Note: the PDK is modified. The flow below ran on ASAP7 with modified .lib files, in which the cells' delays, pin capacitances and power were randomly rescaled. The results are therefore not those of the original ASAP7. The other PDK files (.lef, .gds, wire RC) are unchanged.

### config.mk
export PLATFORM = asap7
export DESIGN_NAME = time_set_ctrl
export DESIGN_NICKNAME = d
export VERILOG_FILES = /design/src/rtl/time_set_ctrl.sv
export SDC_FILE = /design/constraint.sdc
export NUM_CORES = 1
export LEC_CHECK = 0
export BUFFER_PORTS_ARGS = -buffer_cell BUFx3_ASAP7_75t_R
export CORE_UTILIZATION = 65
export CORNER = TC
export CTS_BUF_LIST = BUFx4_ASAP7_75t_R
export CTS_CLUSTER_DIAMETER = 40
export CTS_CLUSTER_SIZE = 10
export DETAILED_ROUTE_END_ITERATION = 7
export GPL_ROUTABILITY_DRIVEN = 0
export GPL_TIMING_DRIVEN = 0
export PLACE_DENSITY = 0.85
export SETUP_SLACK_MARGIN = 50.0
export SLEW_MARGIN = 10
export SYNTH_ARGS = -nofsm -noshare
export SYNTH_HDL_FRONTEND = slang
export SYNTH_SLANG_ARGS = --single-unit
export TC_NLDM_LIB_FILES = /design/modified/asap7sc7p5t_AO_RVT_TT_nldm_211120.lib /design/modified/asap7sc7p5t_INVBUF_RVT_TT_nldm_220122.lib /design/modified/asap7sc7p5t_OA_RVT_TT_nldm_211120.lib /design/modified/asap7sc7p5t_SIMPLE_RVT_TT_nldm_211120.lib /design/modified/asap7sc7p5t_SEQ_RVT_TT_nldm_220123.lib
### constraint.sdc
# times in ps, capacitances in fF
create_clock -name CP -period 935 [get_ports CP]
set_clock_uncertainty 15 [all_clocks]
set_input_delay 0 -clock CP [delete_from_list [all_inputs] [get_ports CP]]
set_output_delay 0 -clock CP [all_outputs]
set_load 5 [all_outputs]
### src/rtl/time_set_ctrl.sv
// Time-setting controller placed in front of the sec/min/hour counter chain.
// Debounces MODE/INC, walks the field-select FSM, gates the 1 Hz tick in RUN
// and issues unit/ten increment pulses (with auto-repeat) while setting.

// Per-key front end: 2-FF synchroniser, stability counter, press-edge pulse.
module time_set_debounce #(
  parameter int CYCLES = 50000
) (
  input  logic CP,
  input  logic reset,
  input  logic raw,
  output logic lvl,
  output logic press
);
  localparam int CW = $clog2(CYCLES);

  logic          s1, s2, lvl_q;
  logic [CW-1:0] cnt;

  // Accept the synced level only after it has disagreed with lvl for CYCLES samples.
  always_ff @(posedge CP or negedge reset) begin
    if (!reset) begin
      s1    <= 1'b0;
      s2    <= 1'b0;
      lvl   <= 1'b0;
      lvl_q <= 1'b0;
      press <= 1'b0;
      cnt   <= '0;
    end else begin
      s1    <= raw;
      s2    <= s1;
      lvl_q <= lvl;
      press <= lvl & ~lvl_q;
      if (s2 != lvl) begin
        if (cnt == CW'(CYCLES - 1)) begin
          lvl <= s2;
          cnt <= '0;
        end else begin
          cnt <= cnt + CW'(1);
        end
      end else begin
        cnt <= '0;
      end
    end
  end
endmodule

module time_set_ctrl #(
  parameter int DEBOUNCE_CYCLES = 50000,
  parameter int REPEAT_DELAY    = 500000,
  parameter int REPEAT_PERIOD   = 100000
) (
  input  logic       CP,
  input  logic       reset,
  input  logic       tick,
  input  logic       key_mode,
  input  logic       key_inc,
  output logic       run_en,
  output logic [2:0] inc_unit,
  output logic [2:0] inc_ten,
  output logic [2:0] field,
  output logic       digit_ten
);
  localparam int RMAX = (REPEAT_DELAY > REPEAT_PERIOD) ? REPEAT_DELAY : REPEAT_PERIOD;
  localparam int RW   = $clog2(RMAX);

  typedef enum logic [2:0] {
    RUN, SET_HR_T, SET_HR_U, SET_MIN_T, SET_MIN_U, SET_SEC_T, SET_SEC_U
  } state_t;

  state_t        state, nxt;
  logic          mode_lvl, mode_press, inc_lvl, inc_press;
  logic          rep_act, rep_first;
  logic [RW-1:0] rc, rc_tgt;
  logic [2:0]    pls_unit, pls_ten;

  time_set_debounce #(.CYCLES(DEBOUNCE_CYCLES)) u_db_mode (
    .CP(CP), .reset(reset), .raw(key_mode), .lvl(mode_lvl), .press(mode_press)
  );
  time_set_debounce #(.CYCLES(DEBOUNCE_CYCLES)) u_db_inc (
    .CP(CP), .reset(reset), .raw(key_inc), .lvl(inc_lvl), .press(inc_press)
  );

  function automatic logic [2:0] fld_of(state_t s);
    case (s)
      SET_HR_T,  SET_HR_U:  fld_of = 3'b100;
      SET_MIN_T, SET_MIN_U: fld_of = 3'b010;
      SET_SEC_T, SET_SEC_U: fld_of = 3'b001;
      default:              fld_of = 3'b000;
    endcase
  endfunction

  function automatic logic ten_of(state_t s);
    ten_of = (s == SET_HR_T) || (s == SET_MIN_T) || (s == SET_SEC_T);
  endfunction

  // Next state on a MODE press, pulse routing for the field being edited.
  always_comb begin
    nxt = RUN;
    case (state)
      RUN:       nxt = SET_HR_T;
      SET_HR_T:  nxt = SET_HR_U;
      SET_HR_U:  nxt = SET_MIN_T;
      SET_MIN_T: nxt = SET_MIN_U;
      SET_MIN_U: nxt = SET_SEC_T;
      SET_SEC_T: nxt = SET_SEC_U;
      default:   nxt = RUN;
    endcase
    pls_ten  = digit_ten ? field : 3'b000;
    pls_unit = digit_ten ? 3'b000 : field;
    rc_tgt   = rep_first ? RW'(REPEAT_DELAY - 1) : RW'(REPEAT_PERIOD - 1);
  end

  // The clock only advances in RUN; a SET state swallows the tick.
  assign run_en = tick & (state == RUN);

  // Field FSM, increment pulses and auto-repeat timing. MODE beats INC.
  always_ff @(posedge CP or negedge reset) begin
    if (!reset) begin
      state     <= RUN;
      field     <= 3'b000;
      digit_ten <= 1'b0;
      inc_unit  <= 3'b000;
      inc_ten   <= 3'b000;
      rep_act   <= 1'b0;
      rep_first <= 1'b0;
      rc        <= '0;
    end else begin
      inc_unit <= 3'b000;
      inc_ten  <= 3'b000;
      if (mode_press) begin
        // A held INC keeps repeating in the new field, timed from the change.
        state     <= nxt;
        field     <= fld_of(nxt);
        digit_ten <= ten_of(nxt);
        rep_act   <= inc_lvl && (nxt != RUN);
        rep_first <= 1'b1;
        rc        <= (inc_lvl && (nxt != RUN)) ? RW'(1) : '0;
      end else if (state == RUN) begin
        rep_act <= 1'b0;
        rc      <= '0;
      end else if (inc_press) begin
        inc_unit  <= pls_unit;
        inc_ten   <= pls_ten;
        rep_act   <= 1'b1;
        rep_first <= 1'b1;
        rc        <= RW'(1);
      end else if (rep_act && inc_lvl) begin
        if (rc == rc_tgt) begin
          inc_unit  <= pls_unit;
          inc_ten   <= pls_ten;
          rep_first <= 1'b0;
          rc        <= '0;
        end else begin
          rc <= rc + RW'(1);
        end
      end else begin
        rep_act <= 1'b0;
        rc      <= '0;
      end
    end
  end
endmodule

### asap7_excerpts/config.mk
# Some lines of asap7/config.mk
# A value set with ?= is a default, which the design's own settings replace.
export DONT_USE_CELLS          = *x1p*_ASAP7* *xp*_ASAP7*
export DONT_USE_CELLS          += SDF* ICG*
export PLACE_DENSITY ?= 0.60
export MIN_ROUTING_LAYER       ?= M2
export MIN_CLK_ROUTING_LAYER   ?= M4
export MAX_ROUTING_LAYER       ?= M7
### asap7_excerpts/tech.lef
# Some lines of asap7/lef/asap7_tech_1x_201209.lef
LAYER M1
  TYPE ROUTING ;
  DIRECTION VERTICAL ;
  PITCH 0.036 ;
  WIDTH 0.018 ;
END M1
LAYER M2
  TYPE ROUTING ;
  DIRECTION HORIZONTAL ;
  WIDTH 0.018 ;
  PITCH 0.045 0.036 ;
END M2
LAYER M3
  TYPE ROUTING ;
  DIRECTION VERTICAL ;
  PITCH 0.036 ;
  WIDTH 0.018 ;
END M3
LAYER M4
  TYPE ROUTING ;
  DIRECTION HORIZONTAL ;
  PITCH 0.048 ;
  WIDTH 0.024 ;
END M4
LAYER M5
  TYPE ROUTING ;
  DIRECTION VERTICAL ;
  PITCH 0.048 ;
  WIDTH 0.024 ;
END M5
LAYER M6
  TYPE ROUTING ;
  DIRECTION HORIZONTAL ;
  PITCH 0.064 ;
  WIDTH 0.032 ;
END M6
LAYER M7
  TYPE ROUTING ;
  DIRECTION VERTICAL ;
  PITCH 0.064 ;
  WIDTH 0.032 ;
  TYPE ROUTING ;
  DIRECTION VERTICAL ;
END M7
# Some lines of asap7/lef/asap7sc7p5t_28_R_1x_220121a.lef
SITE asap7sc7p5t
  CLASS CORE ;
  SIZE 0.054 BY 0.270 ;
END asap7sc7p5t
### asap7_excerpts/setRC.tcl
# Some lines of asap7/setRC.tcl
# kohm/um and fF/um, for estimates until the routed wires are extracted.
set_layer_rc -layer M2 -resistance 4.62311E-02 -capacitance 1.84542E-01
set_layer_rc -layer M3 -resistance 3.63251E-02 -capacitance 1.53955E-01
set_layer_rc -layer M4 -resistance 2.03083E-02 -capacitance 1.89434E-01
set_layer_rc -layer M5 -resistance 1.93005E-02 -capacitance 1.71593E-01
set_layer_rc -layer M6 -resistance 1.18619E-02 -capacitance 1.76146E-01
set_layer_rc -layer M7 -resistance 1.25311E-02 -capacitance 1.47030E-01
set_wire_rc -signal -resistance 3.23151E-02 -capacitance 1.73323E-01
set_wire_rc -clock -resistance 5.13971E-02 -capacitance 1.44549E-01
### asap7_excerpts/modified/cells.lib
/* modified .lib (not the original values) */
/* Excerpt of the modified library that the flow read. It holds, for a selection of cell families,
   the type with the most total area after synthesis (run 1). It also covers part of the worst setup
   path after synthesis (run 1). Delay tables are given for some arcs of that path, cut to the rows
   and columns near its slews and loads. Further tables are examples, with their first few index
   points only. Units and nominal conditions, the same in each file, are given once. Other cells,
   attributes and tables are omitted. */
/* /design/modified/asap7sc7p5t_AO_RVT_TT_nldm_211120.lib (modified) */
library (asap7sc7p5t_AO_RVT_TT_nldm_211120) {
  delay_model : table_lookup;
  capacitive_load_unit (1,ff);
  leakage_power_unit : "1pW";
  time_unit : "1ps";
  voltage_unit : "1V";
  nom_voltage : 0.7;
  lu_table_template (delay_template_7x7_x1) {
    variable_1 : input_net_transition;
    variable_2 : total_output_net_capacitance;
  }
  cell (AO21x1_ASAP7_75t_R) {
    area : 0.08748;
    leakage_power () {
      value : 48.5332;
    }
    pin (Y) {
      direction : output;
      function : "(A1 * A2) + (B)";
      max_capacitance : 46.08;
      timing () {
        related_pin : "A1";
        timing_sense : positive_unate;
        timing_type : combinational;
        cell_rise (delay_template_7x7_x1) {
          index_1 ("5, 10, 20");
          index_2 ("0.72, 1.44, 2.88");
          values ( \
            "29.4499, 35.2301, 45.7335", \
            "31.4067, 37.1842, 47.6779", \
            "35.0012, 40.7848, 51.2998" \
          );
        }
      }
    }
    pin (A1) {
      direction : input;
      capacitance : 0.700592;
    }
    pin (A2) {
      direction : input;
      capacitance : 0.718225;
    }
    pin (B) {
      direction : input;
      capacitance : 0.719129;
    }
  }
}
/* /design/modified/asap7sc7p5t_INVBUF_RVT_TT_nldm_220122.lib (modified) */
library (asap7sc7p5t_INVBUF_RVT_TT_nldm_211120) {
  lu_table_template (delay_template_7x7_x1) {
    variable_1 : input_net_transition;
    variable_2 : total_output_net_capacitance;
  }
  cell (BUFx2_ASAP7_75t_R) {
    area : 0.0729;
    leakage_power () {
      value : 69.5773;
    }
    pin (Y) {
      direction : output;
      function : "A";
      max_capacitance : 92.16;
      timing () {
        related_pin : "A";
        timing_sense : positive_unate;
        timing_type : combinational;
        cell_fall (delay_template_7x7_x1) {
          index_1 ("10, 20, 40");
          index_2 ("1.44, 2.88, 5.76, 11.52");
          values ( \
            "31.6423, 36.4628, 44.7263, 59.9219", \
            "37.4199, 42.106, 50.2643, 65.62", \
            "47.5259, 52.4719, 60.7679, 76.0247" \
          );
        }
      }
    }
    pin (A) {
      direction : input;
      capacitance : 0.518251;
    }
  }
  cell (INVx1_ASAP7_75t_R) {
    area : 0.04374;
    leakage_power () {
      value : 18.9288;
    }
    pin (Y) {
      direction : output;
      function : "!A";
      max_capacitance : 46.08;
      timing () {
        related_pin : "A";
        timing_sense : negative_unate;
        timing_type : combinational;
        cell_rise (delay_template_7x7_x1) {
          index_1 ("5, 10, 20");
          index_2 ("0.72, 1.44, 2.88");
          values ( \
            "10.7061, 15.2539, 24.142", \
            "13.484, 18.0046, 26.835", \
            "17.9695, 23.6663, 32.8051" \
          );
        }
      }
    }
    pin (A) {
      direction : input;
      capacitance : 0.576533;
    }
  }
}
/* /design/modified/asap7sc7p5t_OA_RVT_TT_nldm_211120.lib (modified) */
library (asap7sc7p5t_OA_RVT_TT_nldm_211120) {
  lu_table_template (delay_template_7x7_x1) {
    variable_1 : input_net_transition;
    variable_2 : total_output_net_capacitance;
  }
  cell (OA21x2_ASAP7_75t_R) {
    area : 0.10206;
    leakage_power () {
      value : 103.137;
    }
    pin (Y) {
      direction : output;
      function : "(A1 * B) + (A2 * B)";
      max_capacitance : 92.16;
    }
    pin (A1) {
      direction : input;
      capacitance : 0.687808;
    }
    pin (A2) {
      direction : input;
      capacitance : 0.725265;
    }
    pin (B) {
      direction : input;
      capacitance : 0.710091;
    }
  }
  cell (OAI21x1_ASAP7_75t_R) {
    area : 0.11664;
    pin (Y) {
      direction : output;
      function : "(!A1 * !A2) + (!B)";
      max_capacitance : 46.08;
      timing () {
        related_pin : "A2";
        timing_sense : negative_unate;
        timing_type : combinational;
        cell_rise (delay_template_7x7_x1) {
          index_1 ("40, 80");
          index_2 ("0.72, 1.44");
          values ( \
            "28.078, 33.8308", \
            "36.1905, 43.2135" \
          );
        }
      }
    }
    pin (A1) {
      direction : input;
      capacitance : 1.37938;
    }
    pin (A2) {
      direction : input;
      capacitance : 1.1811;
    }
    pin (B) {
      direction : input;
      capacitance : 1.55086;
    }
  }
}
/* /design/modified/asap7sc7p5t_SIMPLE_RVT_TT_nldm_211120.lib (modified) */
library (asap7sc7p5t_SIMPLE_RVT_TT_nldm_211120) {
  lu_table_template (delay_template_7x7_x1) {
    variable_1 : input_net_transition;
    variable_2 : total_output_net_capacitance;
  }
  power_lut_template (power_template_7x7_x1) {
    variable_1 : input_transition_time;
    variable_2 : total_output_net_capacitance;
  }
  cell (AND3x1_ASAP7_75t_R) {
    area : 0.08748;
    leakage_power () {
      value : 40.304;
    }
    pin (Y) {
      direction : output;
      function : "(A * B * C)";
      max_capacitance : 46.08;
      timing () {
        related_pin : "A";
        timing_sense : positive_unate;
        timing_type : combinational;
        cell_rise (delay_template_7x7_x1) {
          index_1 ("5, 10, 20");
          index_2 ("0.72, 1.44");
          values ( \
            "26.0648, 30.5659", \
            "27.6068, 32.1642", \
            "31.0175, 35.4438" \
          );
        }
      }
      internal_power () {
        related_pin : "C";
        rise_power (power_template_7x7_x1) {
          index_1 ("5, 10");
          index_2 ("0.72, 1.44");
          values ( \
            "0.126918, 0.132454", \
            "0.122744, 0.128027" \
          );
        }
      }
    }
    pin (A) {
      direction : input;
      capacitance : 0.548472;
    }
    pin (B) {
      direction : input;
      capacitance : 0.514304;
    }
    pin (C) {
      direction : input;
      capacitance : 0.51363;
    }
  }
  cell (NAND2x1_ASAP7_75t_R) {
    area : 0.08748;
    leakage_power () {
      value : 68.4266;
    }
    pin (Y) {
      direction : output;
      function : "(!A) + (!B)";
      max_capacitance : 46.08;
      timing () {
        related_pin : "A";
        timing_sense : negative_unate;
        timing_type : combinational;
        cell_rise (delay_template_7x7_x1) {
          index_1 ("5, 10");
          index_2 ("0.72, 1.44, 2.88");
          values ( \
            "12.1412, 15.6093, 22.3737", \
            "14.1482, 17.7302, 24.472" \
          );
        }
      }
      internal_power () {
        related_pin : "B";
        rise_power (power_template_7x7_x1) {
          index_1 ("5, 10, 20");
          index_2 ("0.72, 1.44");
          values ( \
            "0.201651, 0.209672", \
            "0.193718, 0.200002", \
            "0.18587, 0.190652" \
          );
        }
      }
    }
    pin (A) {
      direction : input;
      capacitance : 0.92087;
    }
    pin (B) {
      direction : input;
      capacitance : 0.921008;
    }
  }
  cell (NOR2x1_ASAP7_75t_R) {
    area : 0.08748;
    leakage_power () {
      value : 55.8027;
    }
    pin (Y) {
      direction : output;
      function : "(!A * !B)";
      max_capacitance : 46.08;
      timing () {
        related_pin : "A";
        timing_sense : negative_unate;
        timing_type : combinational;
        cell_rise (delay_template_7x7_x1) {
          index_1 ("5, 10");
          index_2 ("0.72, 1.44, 2.88");
          values ( \
            "11.6802, 15.211, 22.1669", \
            "13.5724, 17.1312, 24.1233" \
          );
        }
      }
    }
    pin (A) {
      direction : input;
      capacitance : 1.11151;
    }
    pin (B) {
      direction : input;
      capacitance : 1.12907;
    }
  }
  cell (OR3x1_ASAP7_75t_R) {
    area : 0.08748;
    leakage_power () {
      value : 74.0899;
    }
    pin (Y) {
      direction : output;
      function : "(A) + (B) + (C)";
      max_capacitance : 46.08;
      timing () {
        related_pin : "C";
        timing_sense : positive_unate;
        timing_type : combinational;
        cell_fall (delay_template_7x7_x1) {
          index_1 ("20, 40");
          index_2 ("1.44, 2.88");
          values ( \
            "60.1249, 70.3762", \
            "66.5662, 76.8885" \
          );
        }
      }
    }
    pin (A) {
      direction : input;
      capacitance : 0.697981;
    }
    pin (B) {
      direction : input;
      capacitance : 0.652613;
    }
    pin (C) {
      direction : input;
      capacitance : 0.652951;
    }
  }
  cell (OR5x1_ASAP7_75t_R) {
    area : 0.11664;
    pin (Y) {
      direction : output;
      function : "(A) + (B) + (C) + (D) + (E)";
      max_capacitance : 46.08;
      timing () {
        related_pin : "D";
        timing_sense : positive_unate;
        timing_type : combinational;
        cell_fall (delay_template_7x7_x1) {
          index_1 ("40, 80, 160");
          index_2 ("0.72, 1.44, 2.88");
          values ( \
            "88.9153, 96.7677, 109.323", \
            "98.3583, 106.414, 119.261", \
            "111.835, 120.219, 133.493" \
          );
        }
      }
      timing () {
        related_pin : "E";
        timing_sense : positive_unate;
        timing_type : combinational;
        cell_fall (delay_template_7x7_x1) {
          index_1 ("40, 80");
          index_2 ("1.44, 2.88, 5.76, 11.52");
          values ( \
            "97.2004, 109.777, 130.291, 165.796", \
            "105.731, 118.483, 139.186, 174.837" \
          );
        }
      }
    }
    pin (A) {
      direction : input;
      capacitance : 0.60966;
    }
    pin (B) {
      direction : input;
      capacitance : 0.554207;
    }
    pin (C) {
      direction : input;
      capacitance : 0.552247;
    }
    pin (D) {
      direction : input;
      capacitance : 0.55299;
    }
    pin (E) {
      direction : input;
      capacitance : 0.597014;
    }
  }
  cell (TIEHIx1_ASAP7_75t_R) {
    area : 0.04374;
    leakage_power () {
      value : 0.68393;
    }
    pin (H) {
      direction : output;
      function : "1";
    }
  }
  cell (XOR2x2_ASAP7_75t_R) {
    area : 0.16038;
    leakage_power () {
      value : 172.292;
    }
    pin (Y) {
      direction : output;
      function : "(A * !B) + (!A * B)";
      max_capacitance : 92.16;
      timing () {
        related_pin : "A";
        timing_sense : positive_unate;
        timing_type : combinational;
        when : "!B";
        cell_rise (delay_template_7x7_x1) {
          index_1 ("5, 10, 20");
          index_2 ("1.44, 2.88");
          values ( \
            "23.9652, 28.0296", \
            "25.2202, 29.2818", \
            "27.5473, 31.5899" \
          );
        }
      }
    }
    pin (A) {
      direction : input;
      capacitance : 1.06817;
    }
    pin (B) {
      direction : input;
      capacitance : 1.12756;
    }
  }
}
/* /design/modified/asap7sc7p5t_SEQ_RVT_TT_nldm_220123.lib (modified) */
library (asap7sc7p5t_SEQ_RVT_TT_nldm_220123) {
  lu_table_template (delay_template_7x7) {
    variable_1 : input_net_transition;
    variable_2 : total_output_net_capacitance;
  }
  power_lut_template (passive_power_template_7x1) {
    variable_1 : input_transition_time;
  }
  cell (DFFASRHQNx1_ASAP7_75t_R) {
    area : 0.37908;
    leakage_power () {
      value : 213.531;
    }
    pin (QN) {
      direction : output;
      function : "IQN";
      max_capacitance : 46.08;
      timing () {
        related_pin : "CLK";
        timing_sense : non_unate;
        timing_type : rising_edge;
        cell_fall (delay_template_7x7) {
          index_1 ("5, 10, 20");
          index_2 ("2.88, 5.76");
          values ( \
            "94.1025, 112.903", \
            "96.5236, 115.324", \
            "101.229, 120.033" \
          );
        }
      }
    }
    pin (CLK) {
      direction : input;
      capacitance : 0.527705;
      internal_power () {
        when : "(!D * !RESETN * !SETN * !QN)";
        rise_power (passive_power_template_7x1) {
          index_1 ("5, 10");
          values ( \
            "0.323087, 0.319571" \
          );
        }
      }
    }
    pin (D) {
      direction : input;
      capacitance : 0.640314;
    }
    pin (RESETN) {
      direction : input;
      capacitance : 0.843361;
    }
    pin (SETN) {
      direction : input;
      capacitance : 1.23057;
    }
    ff (IQN,IQNN) {
      clear : "!SETN";
      clocked_on : "CLK";
      next_state : "!D";
      preset : "!RESETN";
    }
  }
}
(results with the modified .lib)
# == Use of the excerpt's cells after synthesis (run 1) ==
# synth_cells_by_type
lib_cell,count,total_area_um2
DFFASRHQNx1,75,28.431
AND3x1,55,4.811
NAND2x1,36,3.149
OR3x1,23,2.012
XOR2x2,10,1.604
INVx1,31,1.356
OA21x2,12,1.225
OAI21x1,10,1.166
AO21x1,7,0.612
NOR2x1,7,0.612
BUFx2,8,0.583
OR5x1,4,0.467
TIEHIx1,1,0.044
types not in the excerpt (13),56,5.672
all cells,335,51.744

# == Worst setup path after synthesis (run 1), arc by arc ==
# OpenSTA, ideal clock, no wires.
# synth_launch
path_type,register to register
launch_clock_arrival_ps,0.0
# synth_arcs
lib_cell,arc,edge_in_out,input_slew_ps,fanout,load_fF,arc_delay_ps,out_arrival_ps
DFFASRHQNx1,CLK -> QN,rise -> fall,0.0,6,4.66,103.3,103.3
OR5x1,E -> Y,fall -> fall,69.2,6,3.91,123.5,226.8
OR5x1,D -> Y,fall -> fall,66.9,1,0.52,93.0,319.8
BUFx2,A -> Y,fall -> fall,26.4,7,5.31,52.3,372.2
OR3x1,C -> Y,fall -> fall,35.2,3,2.80,74.8,447.0
OAI21x1,A2 -> Y,fall -> rise,45.8,1,0.49,27.3,474.3
OA211x2,B -> Y,rise -> rise,37.3,1,0.64,51.1,525.5
# synth_path_end
arrival_ps,525.5
required_ps,882.4
path_slack_ps,357.0

(results with the modified .lib)
==> out/results.tsv, run 1 <==
metric	value	unit
finalSetupTns	0	ps
clock_sinks	75	
busiest_layer_in_global_routing	M3	
antenna_violating_nets_post_route	0	
tritoncts_clock_tree	done	
core_region_area	76.52	um2
floorplan.initialDensity	67.63	%
cap_viol_max_count	0	
power.ir.vdd_worst	0.6857	mV
max_freq	1.637	GHz
worst_pin_slew	190.6	ps
globalRouteTotalUtil	8.535	%
synth_area_leader_cell	DFFASRHQNx1	
placement_rows	32	
grt-ovfl-total	0	
i_o_pin_count	16	
syn_avg_cell_area	0.1545	um2
critPathRequiredTime	999	ps
hp-class	in -> async	
place.detailed.hpwl	567.7	um
routed_wirelength	798	um
powerDensity	2260	nW/um2
gr_m4_demand_resource	2.227	%
die_w	10.92	um
route.detailed.drc	0	
cts_repair_resize_count	0	
drt-wirelength-per-cell	1.538	um
worst-setup-path-type	reg -> reg	
path_buf_inv	1	
final_period_minus_worst_setup_slack	611.1	ps
cp-end-kind	register	
final_core_util	80.03	%
cts_inserted_buffers	9	
cts.htree.levels	3	
timing.critical_path.slowest_cell_delay	131	ps
syn_area	51.74	um2
post_synth_inst_count	335	
vias_per_cell	6.407	
drt_pass1_iterations	4	
root_buffer	BUFx4	
grt_start_max_net_pins	28	
synth.lib_cells_used.distinct	26	
drive_gt1_share	23.96	%
critPathLaunchType	register	
detailedRoute.firstIterationViolations	33	
crit_chain	OR5x1 > OR5x1 > BUFx2 > OR3x1 > OAI21x1 > OA211x2	
critical-path-top-delay-family	simple AND/OR/NAND/NOR gates	
grt_first_pass_wirelength	1364	um
critical_path.max_fanout	7	
final_max_slew_viol_count	0	
synthesis.yosys.warnings	1	
run_status	finished, final reports clean	
antennaDiodeCount	0	
finalCritPeriodShare	65.35	%
grt_setup_unrepaired	false	
cp_data_arrival_time	675	ps
yosys_register_bits	75	
fin_worst_hold_slack	17.35	ps
area_delta_synth_final	18.34	%
timing.final.setup_violations	0	
fin_nets	456	
hold_viol_final	0	
regToRegSetupSlack	324	ps
post-layout-total-power	0.1384	mW
fp.dieArea	119.3	um2
grt_pass1_vias	3191	
cts-root-to-sink-buffers	2	
globalRoutem3Util	19.05	%
dieHeight	10.92	um
clk_latency	104	ps
part_of_the_yosys_area_used_for_sequential_elements	54.95	%
cp_slowest_cell	OR5x1	
most_repeated_library_cell_on_the_critical_path	OR5x1	
max_slew_margin	40.43	%
leakagePower	25.58	nW
global_routing_m2_resource_utilization	18.19	%
via_count	3325	
clock_pin_slew_reported_for_the_worst_setup_and_hold_paths_after_clock_tree_synthesis	39	ps
io_buffer_count	15	
netlist_top_cells_area	DFFASRHQNx1 (55%), AND3x1 (9.3%), NAND2x1 (6.1%)	
synth_top_area_share	54.95	%
fillCellCount	341	
## flip-flops by register name, summed over array words and instances, names as in the netlist, 3 cells and up
signal and flops:
u_db_inc.cnt 16, inc_ten 3, field 3, inc_unit 3, u_db_mode.cnt 16, rc 19
state 3
## worst min-delay path, stage by stage
cell and delay, ps:
BUFx2 21, BUFx2 27, BUFx2 26, BUFx4 35, BUFx2 94
## per-stage QoR
stage                     setup WS, ps  area (um2)  cells
after floorplan                  357.0       54.98    409
after global placement           335.0       58.16    488
after detailed placement         329.9       58.82    490
after CTS                        324.3       61.24    519
after global routing             309.9       61.24    519
final                            323.9       61.24    519
## layer usage
layer	wire length, um	part of all wire [%]
M7	0	0
M6	0	0
M5	12	1.5
M4	60	7.5
M3	447	56
M2	278	35
## Yosys cell counts (all sizes together)
| master | instances |
|---|---|
| AND2 | 13 |
| AND3 | 56 |
| AND4 | 8 |
| AND5 | 1 |
| AO21 | 7 |
| AOI21 | 1 |
| BUF | 9 |
| DFFASRHQN | 75 |
| INV | 31 |
| NAND2 | 36 |
| NOR2 | 7 |
| NOR3 | 2 |
| OA21 | 12 |
| OA211 | 1 |
| OA31 | 1 |
| OAI21 | 10 |
| OR2 | 15 |
| OR3 | 23 |
| OR4 | 12 |
| OR5 | 4 |
| TIEHI | 1 |
| XOR2 | 10 |
## report_power, final
| part | switching, mW | internal [mW] | leakage (nW) |
|---|---|---|---|
| Combinational | 0.00621 | 0.00420 | 16.9 |
| Sequential | 0.00124 | 0.0647 | 7.96 |
| Clock | 0.0361 | 0.0259 | 0.747 |
| Total | 0.0435 | 0.0948 | 25.6 |
## placed cells by master, fill, tap and decap left out, drive strengths merged
cell type	n
DFFASRHQN	75
TIEHI	75
AND3	56
BUF	49
INV	37
NAND2	36
OR3	23
OR2	15
AND2	13
OA21	12
OR4	12
OAI21	10
XOR2	10
AND4	8
NOR2	7
AO21	7
OR5	4
NOR3	2
OA211	1
AND5	1
AOI21	1
OA31	1
## path summary, 6_finish.rpt
kind,startpoint,to,cells past startpoint
worst min register to register,u_db_mode.s1,u_db_mode.s2,1
worst max-delay path,u_db_inc.cnt[0],u_db_inc.cnt[14],6
worst max register to register,u_db_inc.cnt[0],u_db_inc.cnt[14],6
worst min-delay path,reset,u_db_inc.cnt[8],5
max in group asynchronous,reset,inc_ten[2],7
min in group CP,key_inc,u_db_inc.s1,6
## timing repair
| item | 4_1_cts | 5_1_grt |
|---|---|---|
| setup endpoints to repair | 0 | 0 |
| hold endpoints to repair | 50 | 0 |
| hold buffers | 14 | 0 |
| setup buffers | 0 | 0 |
## logic make-up (layout without fill, tap and decap cells)
| logic type | Yosys count | after routing | synth area share, % |
|---|---|---|---|
| AND/OR/NAND/NOR | 177 | 177 | 31.16 |
| flip-flops | 75 | 75 | 54.95 |
| buffers and inverters | 40 | 86 | 4.029 |
| AO/OA/AOI/OAI | 32 | 32 | 6.678 |
| XOR/XNOR | 10 | 10 | 3.099 |
| other | 1 | 75 | 0.08453 |
## cell type report
type	instances	area (um2)	area share, %
inverters	31	1.356	2.214
plain buffers	9	0.7290	1.190
tie cells	75	3.281	5.357
multi-input cells	219	21.18	34.60
well taps	64	1.866	3.048
repair buffers	31	2.989	4.881
flip-flops and latches	75	28.43	46.43
clock buffers	9	0.9185	1.500
clock inverters	6	0.4811	0.7857
(Power assumes the default switching activity.)
==> run 2, diff against run 1 <==
- ABC_AREA: default -> 1
- CORE_UTILIZATION: 65 -> 57
- PLACE_DENSITY: 0.85 -> 0.79
- clock period: 935 -> 530 ps (I/O delays scaled with it)
(results with the modified .lib)
==> run 2 against run 1 <==
- register-to-register slack lost 230 ps
- maximum frequency grew 40%
- total power grew 88%
- count of clock-buffer cells in the layout is the same
- synthesized cell count grew 16%
- highest routed layer unchanged
- design area grew 14%
- flip-flop and latch count is the same
- critical path depth grew 2
==> out/results.tsv, run 2 <==
metric	value	unit
dp.cells	552	
wl_m4	56	um
synthesis.yosys.warnings	1	
grt_start_max_net_pins	30	
clock_sinks	75	
yosys.cell_count.top_type	DFFASRHQNx1	
i_o_pin_count	16	
hold_viol_final	0	
post_synth_inst_count	387	
io_buffer_count	15	
netlist_top_cells_count	DFFASRHQNx1 (75), NOR2x1 (53), INVx1 (50)	
netlist_top_cells_area	DFFASRHQNx1 (48%), NOR2x1 (7.8%), NAND2x1 (6.8%)	
tritoncts_clock_tree	done	
dpl-instance-area	66.47	um2
register_ranked_first_by_flip_flop_count	rc	
clk_latency	108	ps
antennaDiodeCount	0	
cp_data_arrival_time	502	ps
grt-ovfl-total	0	
timing.final.setup_violations	0	
cap_viol_max_count	0	
cp-end-kind	register	
critPathLaunchType	register	
root_buffer	BUFx4	
critical_path.max_fanout	10	
worst-setup-path-type	reg -> reg	
area_delta_synth_final	18.50	%
max_slew_margin	35.86	%
route.detailed.drc	0	
finalNonFillerCells	582	
antenna_violating_nets_post_route	0	
most_frequent_cells_in_the_layout	DFFASRHQNx1 (75), TIEHIx1 (75), NOR2x1 (53)	
hp-class	in -> async	
via_count	3422	
cts-root-to-sink-buffers	2	
largestRegisters	rc x19, u_db_inc.cnt x16, u_db_mode.cnt x16	
synth_top_area_share	48.10	%
wl_m3	431	um
synth_area_leader_cell	DFFASRHQNx1	
floorplan.initialDensity	58.28	%
core_region_area	101.4	um2
cts_inserted_buffers	9	
placement_rows	37	
die_w	12.18	um
final_core_util	69.06	%
finalCritPeriodShare	82.26	%
final_max_slew_viol_count	0	
syn_avg_cell_area	0.1527	um2
grt_pass1_vias	3347	
detailedRoute.firstIterationViolations	68	
globalRouteTotalUtil	7.483	%
synth_async_sr_flop_share	100.0	%
fp.dieArea	148.4	um2
syn_area	59.11	um2
fin_nets	508	
final_period_minus_worst_setup_slack	436.0	ps
part_of_the_yosys_area_used_for_sequential_elements	48.10	%
grt_setup_unrepaired	false	
drt_pass1_iterations	3	
routed_wirelength	818	um
vias_per_cell	5.880	
max_freq	2.294	GHz
final_cell_area	70.04	um2
critPathRequiredTime	596	ps
power.ir.vdd_worst	1.446	mV
leakagePower	29.29	nW
cts.htree.levels	3	
drt-wirelength-per-cell	1.405	um
yosys_register_bits	75	
routedLengthm2	311	um
finalSetupTns	0	ps
grt_first_pass_wirelength	1476	um
dieHeight	12.18	um
post-layout-total-power	0.2601	mW
worst_pin_slew	205.3	ps
largest_register_ffs	19	
powerDensity	3714	nW/um2
place.detailed.hpwl	601	um
dominantRegCellSynth	DFFASRHQNx1	
drive_gt1_share	26.57	%
clock_pin_slew_reported_for_the_worst_setup_and_hold_paths_after_clock_tree_synthesis	44	ps
synth.lib_cells_used.distinct	32	
run_status	finished, final reports clean	
worst-r2r-cell-count	8	
==> run 2: logic make-up (layout without fill, tap and decap cells) <==
| kind of cell | count (synthesis) | in the layout | share of synthesized area, % |
|---|---|---|---|
| flip-flops | 75 | 75 | 48.10 |
| buffers and inverters | 57 | 104 | 5.032 |
| AO/OA/AOI/OAI | 19 | 19 | 3.404 |
| other | 1 | 75 | 0.07400 |
| XOR/XNOR | 23 | 23 | 6.265 |
| AND/OR/NAND/NOR | 212 | 212 | 37.12 |
==> run 2: repair_timing <==
action                                 4_1_cts  5_1_grt
endpoints found under the hold margin       77        0
setup buffers                                0        0
hold buffers                                14        0
resized for setup                            0        0
==> run 2: worst max-delay path, stage by stage, from the launching register on <==
cell         delay (ps)
DFFASRHQNx1         118
NOR2x2               42
NAND2x2              39
NOR2x1               22
AND2x2               34
NAND2x2              20
NAND3x2              35
BUFx12f              61
NOR3x2               17
==> run 2: routing by layer <==
layer,vias to the layer above,GRT usage [%],share of wire [%]
M7,-,0,0
M6,0,0,0
M5,0,2.570,2.3
M4,16,1.925,6.8
M3,136,15.50,53
M2,1917,16.78,38
M1,1353,-,-
==> run 2: cell type report <==
type	instances	area, um2
clock inverter	7	1.633
sequential	75	28.43
fill	501	31.38
timing repair buffer	31	2.989
clock buffer	9	0.9185
tap	74	2.158
buffer	6	0.7290
multi-input combinational	254	27.66
inverter	51	2.245
tie	75	3.281
==> run 2: through the flow <==
stage,setup slack [ps],hold WS [ps]
2_1_floorplan,125.3,-44.63
3_3_place_gp,105.2,-6.119
3_5_place_dp,101.2,-6.109
4_1_cts,95.28,7.495
5_1_grt,81.24,8.889
6_report,94.01,11.39
==> run 2: worst paths after layout <==
kind	start	to	slack, ps
setup / recovery	rc[0]	rc[10]	94
hold / removal	reset	u_db_mode.cnt[9]	11
setup reg to reg	rc[0]	rc[10]	94
hold reg to reg	u_db_mode.s1	u_db_mode.s2	53
max in group asynchronous	reset	rc[3]	334
min in group CP	key_inc	u_db_inc.s1	14
==> run 2: power by group <==
part	switching, mW	internal [mW]
logic	0.0116	0.00683
registers	0.00130	0.114
clock network	0.0744	0.0521
